$ cat config.mk
export PLATFORM = asap7
export DESIGN_NAME = fifo_write_arbiter
export DESIGN_NICKNAME = d
export VERILOG_FILES = /design/src/rtl/fifo_write_arbiter.sv
export SDC_FILE = /design/constraint.sdc
export NUM_CORES = 1
export LEC_CHECK = 0
export ABC_AREA = 1
export BUFFER_PORTS_ARGS = -buffer_cell BUFx4_ASAP7_75t_R
export CAP_MARGIN = 20
export CORE_MARGIN = 1
export CORE_UTILIZATION = 49
export CORNER = TC
export CTS_BUF_LIST = BUFx8_ASAP7_75t_R
export DETAILED_ROUTE_END_ITERATION = 8
export PLACE_DENSITY = 0.85
export SETUP_SLACK_MARGIN = 20.0
export SKIP_LAST_GASP = 1
export SYNTH_ARGS = -nofsm -noshare
export SYNTH_HDL_FRONTEND = slang
export SYNTH_SLANG_ARGS = --single-unit
$ cat constraint.sdc
# times in ps, capacitances in fF
create_clock -name clk -period 247 [get_ports clk]
set_input_delay 24.7 -clock clk [delete_from_list [all_inputs] [get_ports clk]]
set_output_delay 24.7 -clock clk [all_outputs]
set_load 5 [all_outputs]
$ cat src/rtl/fifo_write_arbiter.sv
// fifo_write_arbiter
// Round-robin arbiter sharing one 8-bit FIFO write port among NUM_REQ
// valid/ready producers. A winner owns the port for up to MAX_BURST beats,
// then gives it up for one IDLE cycle so the next requester can be chosen.
// The FIFO full flag gates ready/write_enable combinationally, so no beat is
// ever presented to a full FIFO.
module fifo_write_arbiter #(
  parameter int NUM_REQ   = 4,
  parameter int MAX_BURST = 4,
  parameter int GW        = $clog2(NUM_REQ)
) (
  input  logic                 clk,
  input  logic                 reset,
  input  logic [NUM_REQ-1:0]   req_valid,
  input  logic [8*NUM_REQ-1:0] req_data,
  output logic [NUM_REQ-1:0]   req_ready,
  input  logic                 fifo_full,
  output logic [7:0]           fifo_wdata,
  output logic                 fifo_write_enable,
  output logic [GW-1:0]        grant_id,
  output logic                 busy,
  output logic [15:0]          beat_count
);

  localparam logic [0:0]    ST_IDLE   = 1'b0;
  localparam logic [0:0]    ST_BURST  = 1'b1;
  localparam logic [3:0]    LAST_BEAT = 4'(MAX_BURST - 1);
  localparam logic [GW-1:0] LAST_IDX  = GW'(NUM_REQ - 1);

  logic [0:0]    state_r;
  logic [GW-1:0] owner_r;
  logic [GW-1:0] last_grant_r;
  logic [3:0]    burst_cnt_r;
  logic [15:0]   beat_count_r;

  logic          in_burst_s;
  logic          owner_valid_s;
  logic [7:0]    owner_data_s;
  logic          xfer_s;
  logic          any_req_s;
  logic [GW-1:0] winner_s;

  assign in_burst_s    = (state_r == ST_BURST);
  assign owner_valid_s = req_valid[owner_r];
  assign owner_data_s  = req_data[{owner_r, 3'b000} +: 8];
  assign xfer_s        = in_burst_s & owner_valid_s & ~fifo_full;
  assign any_req_s     = |req_valid;

  // Pick the first requester after last_grant, wrapping; last_grant itself is
  // visited last so the previous owner has the lowest priority.
  always_comb begin
    logic [GW-1:0] idx_v;
    logic          found_v;
    winner_s = last_grant_r;
    found_v  = 1'b0;
    idx_v    = last_grant_r;
    for (int k = 1; k <= NUM_REQ; k++) begin
      idx_v = last_grant_r + GW'(k);
      if (!found_v && req_valid[idx_v]) begin
        winner_s = idx_v;
        found_v  = 1'b1;
      end else begin
        found_v  = found_v;
      end
    end
  end

  // Steer the owner's ready and data; full blocks the handshake this cycle.
  always_comb begin
    req_ready  = {NUM_REQ{1'b0}};
    fifo_wdata = 8'h00;
    if (in_burst_s) begin
      fifo_wdata = owner_data_s;
      if (!fifo_full) begin
        req_ready[owner_r] = 1'b1;
      end else begin
        req_ready = {NUM_REQ{1'b0}};
      end
    end else begin
      fifo_wdata = 8'h00;
    end
  end

  assign fifo_write_enable = xfer_s;
  assign grant_id          = owner_r;
  assign busy              = in_burst_s;
  assign beat_count        = beat_count_r;

  // Grant/burst state machine and the free-running beat counter.
  always_ff @(posedge clk or posedge reset) begin
    if (reset) begin
      state_r      <= ST_IDLE;
      owner_r      <= {GW{1'b0}};
      last_grant_r <= LAST_IDX;
      burst_cnt_r  <= 4'd0;
      beat_count_r <= 16'd0;
    end else begin
      case (state_r)
        ST_IDLE: begin
          if (any_req_s && !fifo_full) begin
            owner_r     <= winner_s;
            burst_cnt_r <= 4'd0;
            state_r     <= ST_BURST;
          end
        end
        ST_BURST: begin
          if (xfer_s) begin
            beat_count_r <= beat_count_r + 16'd1;
            burst_cnt_r  <= burst_cnt_r + 4'd1;
            if (burst_cnt_r == LAST_BEAT) begin
              state_r      <= ST_IDLE;
              last_grant_r <= owner_r;
            end
          end else if (!owner_valid_s) begin
            // Owner ran dry: release early so others are not starved.
            state_r      <= ST_IDLE;
            last_grant_r <= owner_r;
          end
        end
        default: begin
          state_r <= ST_IDLE;
        end
      endcase
    end
  end

endmodule
== Yosys cells after proc, flatten, opt, wreduce, memory -nomap -nowiden ==
Index checks and enable logic that the tools add are counted.
Word-level totals
  flip-flop bits (word level): 25
  input bits: 39
  output and inout port bits: 32
  word-level logic and storage cells: 73
Cells by class
  add/subtract/negate cells: 5
  order comparisons: 6
  eq/ne operators: 5
  shift operators: 1
  multiplexer cells: 33
  bitwise logic cells: 4
  reduce and logical (&&, ||, !) cells: 14
Operators by type and width (number)
  indexed part select 32 x 6 -> 8 bit: 1
  adder 16 x 1 -> 16 bit (second input constant): 1
  2-to-1 mux 4 bit: 4
  < comparator 2 x 3 -> 1 bit (second input constant): 5
  2-to-1 mux 2 bit: 7
  2-to-1 mux 1 bit: 13
  binary-select mux 1 bit (select 2 bit): 5
  2-to-1 mux 8 bit: 1
  case mux 4 bit (2 select lines): 1
  inequality test 2 bit (second input constant): 3
  AND reduction 2 bit: 3
  logical AND 1 bit: 5
  adder 2 bit (second input constant): 2
  adder 4 x 1 -> 4 bit (second input constant): 1
  == test 4 x 2 -> 1 bit (second input constant): 1
  logical NOT 1 bit: 4
  OR reduction 4 bit: 1
  AND reduction 3 bit: 1
  adder 2 x 1 -> 2 bit (second input constant): 1
  bitwise AND 1 bit: 2
  demux 1 bit (select 2 bit): 1
  >= comparator 2 x 1 -> 1 bit (second input constant): 1
  inequality test 2 x 1 -> 1 bit (second input constant): 1
  inverter 1 bit: 2
  case mux 1 bit (2 select lines): 1

== Depth between registers and ports, before layout ==
Gate-level depths: netlist of run 1.
  depth in word-level cells: 13
  gate-level depth with buffers: 9
  depth with buffers taken out: 7

== Worst setup path after synthesis of run 1 ==
No wires, ideal clock.
  kind: flip-flop to flip-flop
  start point: register beat_count_r[0], in the netlist beat_count[0]
  end point: register beat_count_r[13], in the netlist beat_count[13]
  setup time: 26.6 ps
  arrival time: 220.6 ps
  required time: 220.4 ps
  path slack: -0.1 ps
  stages on the path, launching flop included: 7
  path buffers: 0
  path through: DFFASRHQNx1 -> NOR2x1 -> NAND2x1 -> NOR2x1 -> NAND2x1 -> XOR2x2 -> OAI21x1
On the way
  cells in the longest elaborated chain, start to end: 1
Ends and longest elaborated chain
  start, declared: RTL line 34  | logic [15:0] beat_count_r;
  start signal, assigned: RTL line 108  | beat_count_r <= beat_count_r + 16'd1;
  adder 16 x 1 -> 16 bit: RTL line 108
Every way passes these cells.
A chain may end at the register's enable or synchronous reset.

== Final worst setup path of run 1 ==
  start point: register owner_r[0], in the netlist grant_id[0]
  end point: output fifo_wdata[1]
On the way
  cells in the longest elaborated chain, start to end: 2
Ends and longest elaborated chain
  start, declared: RTL line 31  | logic [GW-1:0] owner_r;
  start signal, assigned: RTL line 93  | owner_r <= {GW{1'b0}};
  start signal, assigned: RTL line 101  | owner_r <= winner_s;
  indexed part select 32 x 6 -> 8 bit: RTL line 45  | assign owner_data_s = req_data[{owner_r, 3'b000} +: 8];
  2-to-1 mux 8 bit: RTL line 72  | if (in_burst_s) begin
  end, declared: RTL line 18  | output logic [7:0] fifo_wdata,
Every way passes these cells.

==> results of run 1 <==
## registers in the layout, indices dropped and copies added, names as in the netlist
| name | count |
|---|---|
| busy | 1 |
| grant_id | 2 |
| last_grant_r | 2 |
| burst_cnt_r | 4 |
| beat_count | 16 |
## per-stage QoR
stage          hold slack [ps]  setup WS [ps]  area (um^2)  std cells  TNS [ps]
3_3_place_gp              44.1           6.61         41.2        390         0
2_1_floorplan             53.8           8.19         31.9        256         0
4_1_cts                   8.41          -29.4         45.1        411      -268
3_5_place_dp              44.4           2.02         41.2        390         0
6_report                  9.48          -30.3         47.1        420      -495
5_1_grt                   9.86          -35.6         47.1        420      -689
## cell usage after synthesis, types with 2 or more instances
master	instances	area (um^2)
XOR2x2	10	1.60
AO22x1	18	2.36
BUFx6f	2	0.292
AOI21x1	7	0.816
INVx1	26	1.14
XOR2x1	4	0.700
OA21x2	12	1.22
DFFASRHQNx1	25	9.48
NOR3x1	3	0.481
AND2x2	9	0.787
NAND3x1	8	1.28
INVx2	3	0.175
NOR2x2	4	0.583
NOR2x1	30	2.62
NAND2x1	37	3.24
AO21x1	5	0.437
OAI21x1	18	2.10
## worst max path at each step
| stage | endpoint | startpoint | cells past startpoint |
|---|---|---|---|
| floorplan | beat_count[7] | grant_id[0] | 9 |
| global placement | beat_count[2] | grant_id[0] | 8 |
| detailed placement | beat_count[2] | grant_id[0] | 8 |
| CTS | fifo_wdata[1] | grant_id[1] | 5 |
| global route | fifo_wdata[2] | grant_id[0] | 6 |
| finish | fifo_wdata[1] | grant_id[0] | 6 |
## timing repair
| item | 4_1_cts | 5_1_grt |
|---|---|---|
| endpoints found under the hold margin | 5 | 0 |
| gates resized for setup | 50 | 22 |
| hold buffers | 1 | 0 |
| setup buffers | 11 | 8 |
| setup endpoints to repair | 33 | 37 |
| pin swaps | 27 | 16 |
| cloned | 5 | 1 |
## layout make-up
type                            instances  area (um^2)  area share, %
Tie cell                               25         1.09           2.32
Inverter                               31         1.59           3.37
Timing Repair Buffer                  106         12.5           26.4
Tap cell                               56         1.63           3.47
Multi-Input combinational cell        173         20.3           43.0
Clock buffer                            3        0.525           1.11
Sequential cell                        25         9.48           20.1
Clock inverter                          1       0.0875          0.186
## per-layer routing
| layer | GRT usage [%] | vias to the layer above | share of wire [%] |
|---|---|---|---|
| M5 | 2.80 | 0 | 5.6 |
| M2 | 20.1 | 1388 | 34 |
| M3 | 18.4 | 160 | 51 |
| M1 | - | 987 | - |
| M4 | 2.44 | 53 | 8.8 |
| M6 | 0 | 0 | 0 |
| M7 | 0 | - | 0 |
## report_power, final
group	internal (mW)	switching [mW]	leakage, nW
Clock	0.0436	0.0401	0.819
Sequential	0.131	0.0325	3.93
Combinational	0.342	0.345	40.7
Total	0.516	0.418	45.5
## cells by family (layout without fill, tap and decap cells)
group,after synthesis,in the layout,share of synthesized area [%]
AO/OA/AOI/OAI,60,60,22.7
flip-flops,25,25,31.0
XOR/XNOR,14,14,7.55
other,1,25,0.143
buffers and inverters,37,141,7.69
AND/OR/NAND/NOR,95,99,30.9
## critical path: cells and delay by family, from the launching register on
| kind | cells | cell delay [ps] |
|---|---|---|
| AOI/OAI and AO/OA | 2 | 56 |
| buffers and inverters | 3 | 69 |
| DFF | 1 | 59 |
| and+or+nand+nor | 1 | 20 |
==> metrics, run 1 <==
M2 wire length approximately 260 um; Max Fclk 3610 MHz; vias in the first global route 2,341; FF-to-FF End beat_count[2]; final net count 404; Slowest cell on crit path DFFASRHQNx1; Fin. Hold Viols 0; maxcap violations 0; Remaining Overflow, GRT 0; Worst R2R Path Depth 10; iteration count of the initial detailed-routing pass 4; CTS buffer count 3; routed length per instance 1.79 um; hold crit path type primary input to async pin; worst flop-to-flop path startpoint grant_id[0]; Setup crit end kind primary output; Max Root-Sink Buffers 2; critical path fanouts, max 5; outcome complete, but fails checks; Worst-Margin Slew 66.7 ps; Avg Synthesized Cell Area 0.132 um^2; Initial Utilization 51.6%; PortBufs 70; skew final around 2.7 ps; Mapped Cells 232; share of cells above drive strength 1 48.4%; slew margin rel. 79.1%; largest net degree at the start of global routing 21; reg2reg setup slack -17 ps; Pleak 45.5 nW; Power Dens Cells 19,800 nW/um^2; Data required, critical path 222 ps; Synth async-reset ratio 100%; Die Span Y 9.89 um; crit path time final 277 ps; Antenna Cells 0; area of the mapped netlist 30.5 um^2; routability cong. 0.569; WL final 753 um; CP arrival roughly 250 ps; setup violators final 29; drt drc 0; worst setup margin -30.3 ps; CTS H-tree depth 1; violated checks setup timing; vias per cell 6.16; Die ar. 97.9 um^2; via count 2,588; Yosys Warn Count 1; first-pass GRT wire length 1150 um; DR iter-0 viols 19; period utilization 112%; M3 Routed Length 385 um; num rows 28; most frequent cells in the layout BUFx4 (57), NAND2x1 (28), NOR2x1 (26); I/O pin count 71; kind of critical path flop to primary output; Final Max Tran Viols 0; CP Launch Type flop; post-route ant nets 0; Die X 9.89 um; Synth Register Bits 25; CTS clk-pin slew, worst paths between 15 and 20 ps; RSZ-0062 raised after global routing true; most common cell after layout, fill and taps aside BUFx4; cell breakdown of the critical path BUFx6f > BUFx3 > NOR2x1 > AO22x2 > OA21x2 > BUFx6f; Post-DP HPWL 525 um; TritonCTS clock tree built; CORE AREA 59.2 um^2; Area growth syn-to-layout 54.3%; synth unique cells 28; Power Total about 930 uW; fin util between 70% and 80%; Worst path max stage delay 59 ps; Root Driver BUFx8; Synth Flop Type DFFASRHQNx1; Clock Sinks 25; Total GRT Usage under 10%; Fill cells 235; Worst VDD drop ~6100 uV; routed length on M4 66 um; sequential element share of the synthesized area 31.0%; cell mode on critical path BUFx6f; Clk Latency, worst-skew pair 47 ps
Power figures use the tool's default switching activity.
==> run 2, diff against run 1 <==
- ABC_AREA: 1 -> unset
- CORE_UTILIZATION: 49 -> 48
==> metrics, run 2 <==
Mapped Cells 202 (-13%); Initial Utilization 50.4% (-1.2 points); WL final 666 um (-12%); simple-gate portion of the synthesized area 26.1% (-4.7 points); Data required, critical path 222 ps (about the same); most frequent cells in the layout BUFx4 (61), INVx1 (29), DFFASRHQNx1 (25), TIEHIx1 (25), BUFx6f (23); kind of critical path flop to primary output; outcome complete, but fails checks; routed length per instance 1.75 um (-2.5%); Worst-Margin Slew 70.7 ps (+3.92 ps); most instantiated cells after synthesis INVx1 (30), DFFASRHQNx1 (25), AND2x2 (18), AO21x1 (18), OA211x2 (12); synth unique cells 26 (-7.1%); Power Dens Cells 24,300 nW/um^2 (+23%); top cell type's share of synthesized area 36.8% (+5.7 points); slew margin rel. 77.9% (-1.2 points); iteration count of the initial detailed-routing pass 2 (-2); sw frac 39.9% (-4.8 points); Synth Flop Type DFFASRHQNx1; Die ar. 87.0 um^2 (-11%); Die Span Y 9.33 um (-5.7%); worst setup margin -70.6 ps (-40.4 ps); CTS clk-pin slew, worst paths 17 ps (about the same); period utilization 129% (+16 points); fin util 78.7% (-0.89 points); first-pass GRT wire length 990 um (-14%); Clk Latency, worst-skew pair 45 ps (-2 ps); leading area contributor after synthesis DFFASRHQNx1; Internal Power 588 uW (+14%); Remaining Overflow, GRT 0 (unchanged); sequential element share of the synthesized area 36.8% (+5.7 points); I/O pin count 71 (unchanged); share of cells above drive strength 1 54.1% (+5.8 points); crit path time final 318 ps (+40.4 ps); CP arrival 293 ps (+40 ps); CTS H-tree depth 1 (unchanged); maxcap violations 0 (unchanged); compound-cell area share of the yosys netlist 18.8% (-3.9 points); routed length on M4 74 um (+12%); Clock Sinks 25 (unchanged); Post-DP HPWL 469 um (-11%); PortBufs 70 (unchanged); cell mode on critical path BUFx6f; sequential share of power 19.3% (+1.8 points); drt drc 0 (unchanged); Synth async-reset ratio 100% (unchanged); area of the mapped netlist 25.8 um^2 (-16%); Max Fclk 3150 MHz (-13%); Worst path max stage delay 66 ps (+6 ps); post-route ant nets 0 (unchanged); Clk pwr share 7.9% (-1.1 points); post-synthesis xor/xnor area fraction 8.94% (+1.4 points); Worst VDD drop 6440 uV (+5.4%); Antenna Cells 0 (unchanged); CP Launch Type flop; Root Driver BUFx8; M2 wire length 245 um (-5.0%); Yosys Warn Count 1 (unchanged); Fill cells 229 (-2.6%); largest net degree at the start of global routing 24 (+14%); count leader, synth INVx1; CTS buffer count 3 (unchanged); Power Total 979 uW (+4.8%); RSZ-0062 raised after global routing true; Slowest cell on crit path DFFASRHQNx1; Total GRT Usage 8.75% (-0.23 points); largest family of logic cells by synthesized area simple AND/OR/NAND/NOR gates; adder-cell share of the synthesized area 0% (unchanged); Avg Synthesized Cell Area 0.128 um^2 (-3.0%); Worst Path Buf+Inv 5 (+2); skew final 1.69 ps (-0.959 ps); cell breakdown of the critical path BUFx3 > BUFx6f > INVx4 > BUFx6f > AO21x1 > OR2x2 > OA211x2 > BUFx4; hold crit path type primary input to async pin; Synth Register Bits 25 (unchanged); CORE AREA 51.2 um^2 (-14%); TritonCTS clock tree built; via count 2,403 (-7.1%); critical path fanouts, max 7 (+2); Pleak 35.6 nW (-22%); Area growth syn-to-layout 56.3%; most common cell after layout, fill and taps aside BUFx4; Die X 9.33 um (-5.7%); M3 Routed Length 326 um (-15%); DR iter-0 viols 43 (+24); Area contributors post-synth DFFASRHQNx1 (37%), XNOR2x2 (6.2%), AND2x2 (6.1%), AO21x1 (6.1%), OA211x2 (5.4%); Fin. Hold Viols 0 (unchanged); vias in the first global route 2,133 (-8.9%); logic gate share of total power 72.8% (-0.8 points); Psw 390 uW (-6.5%); final net count 369 (-8.7%); setup violators final 37 (+28%); violated checks setup timing; vias per cell 6.31 (+2.4%); Largest register FFs 16 (unchanged); num rows 26 (-7.1%); Final Max Tran Viols 0 (unchanged); delay-heaviest family, CP buffers and inverters; Setup crit end kind primary output; routability cong. 0.558 (-2.0%); Max Root-Sink Buffers 2 (unchanged)
## run 2: cell count changes in the layout (fill, tap and decap cells not counted), moves of 9 or more
| cell | change |
|---|---|
| NOR2x1 | -23 |
| NAND2x2 | -9 |
| AO22x1 | -12 |
| OA211x2 | +12 |
| AND2x2 | +12 |
| OR3x1 | +9 |
| NOR2x2 | -10 |
| XOR2x2 | -10 |
| OR2x2 | +9 |
| XNOR2x2 | +10 |
| OAI21x1 | -14 |
| AO21x1 | +13 |
| NAND2x1 | -22 |
## run 2: cell families after synthesis
logic type,after synthesis
AOI/OAI and AO/OA,46
xor gates and xnor gates,14
buffers and inverters,43
DFF,25
other,1
and+or+nand+nor,73
## run 2: through the flow
step	instance area [um^2]	cells	setup slack, ps	hold WS (ps)	setup TNS, ps
2_1_floorplan	27.0	226	-39.6	48.9	-420
3_3_place_gp	36.8	361	-44.3	40.6	-1007
3_5_place_dp	36.8	361	-45.8	41.0	-1067
4_1_cts	39.1	375	-62.7	6.41	-1537
5_1_grt	40.3	381	-74.9	6.74	-1946
6_report	40.3	381	-70.6	5.95	-1769
## run 2: tightest hold or removal path, cell delays in order
cell,delay [ps]
BUFx2,15
BUFx4,24
INVx1,15
## run 2: power by group through the flow
stage / registers, mW / logic [mW] / clock network (mW)
3_3_place_gp: 0.192 / 0.592 / 0
5_1_grt: 0.191 / 0.734 / 0.0811
2_1_floorplan: 0.200 / 0.405 / 0
3_5_place_dp: 0.192 / 0.596 / 0
6_report: 0.189 / 0.712 / 0.0776
4_1_cts: 0.188 / 0.652 / 0.0782
## run 2: final cells by class
cell class | count | area [um^2] | share of cell area (%)
clock inverter | 1 | 0.0437 | 0.109
tap | 52 | 1.52 | 3.76
tie | 25 | 1.09 | 2.71
sequential | 25 | 9.48 | 23.5
timing repair buffer | 111 | 12.2 | 30.3
clock buffer | 3 | 0.525 | 1.30
multi-input combinational | 133 | 14.0 | 34.7
inverter | 31 | 1.47 | 3.66
## run 2: final timing paths
path	to	cells after the start	slack (ps)	from
min	last_grant_r[1]	3	6	reset
max reg2reg	burst_cnt_r[3]	9	-66	grant_id[1]
min reg2reg	beat_count[6]	2	72	beat_count[6]
max in group asynchronous	beat_count[0]	4	179	reset
max	fifo_wdata[1]	8	-71	grant_id[1]
min in group clk	grant_id[1]	4	38	req_valid[1]
## run 2: timing repair
item / 4_1_cts / 5_1_grt
cloned: 0 / 3
setup buffers: 9 / 3
hold endpoints to repair: 2 / 0
setup endpoints to repair: 38 / 39
hold buffers: 1 / 0
pin swaps: 10 / 7
resized for setup: 23 / 29
## run 2: per-layer routing
metal | share of wire (%) | up-vias | GRT usage (%)
M1 | - | 904 | -
M2 | 37 | 1274 | 20.2
M3 | 49 | 197 | 17.8
M4 | 11 | 26 | 2.25
M5 | 2.9 | 2 | 2.20
M6 | 0 | 0 | 0
M7 | 0 | - | 0
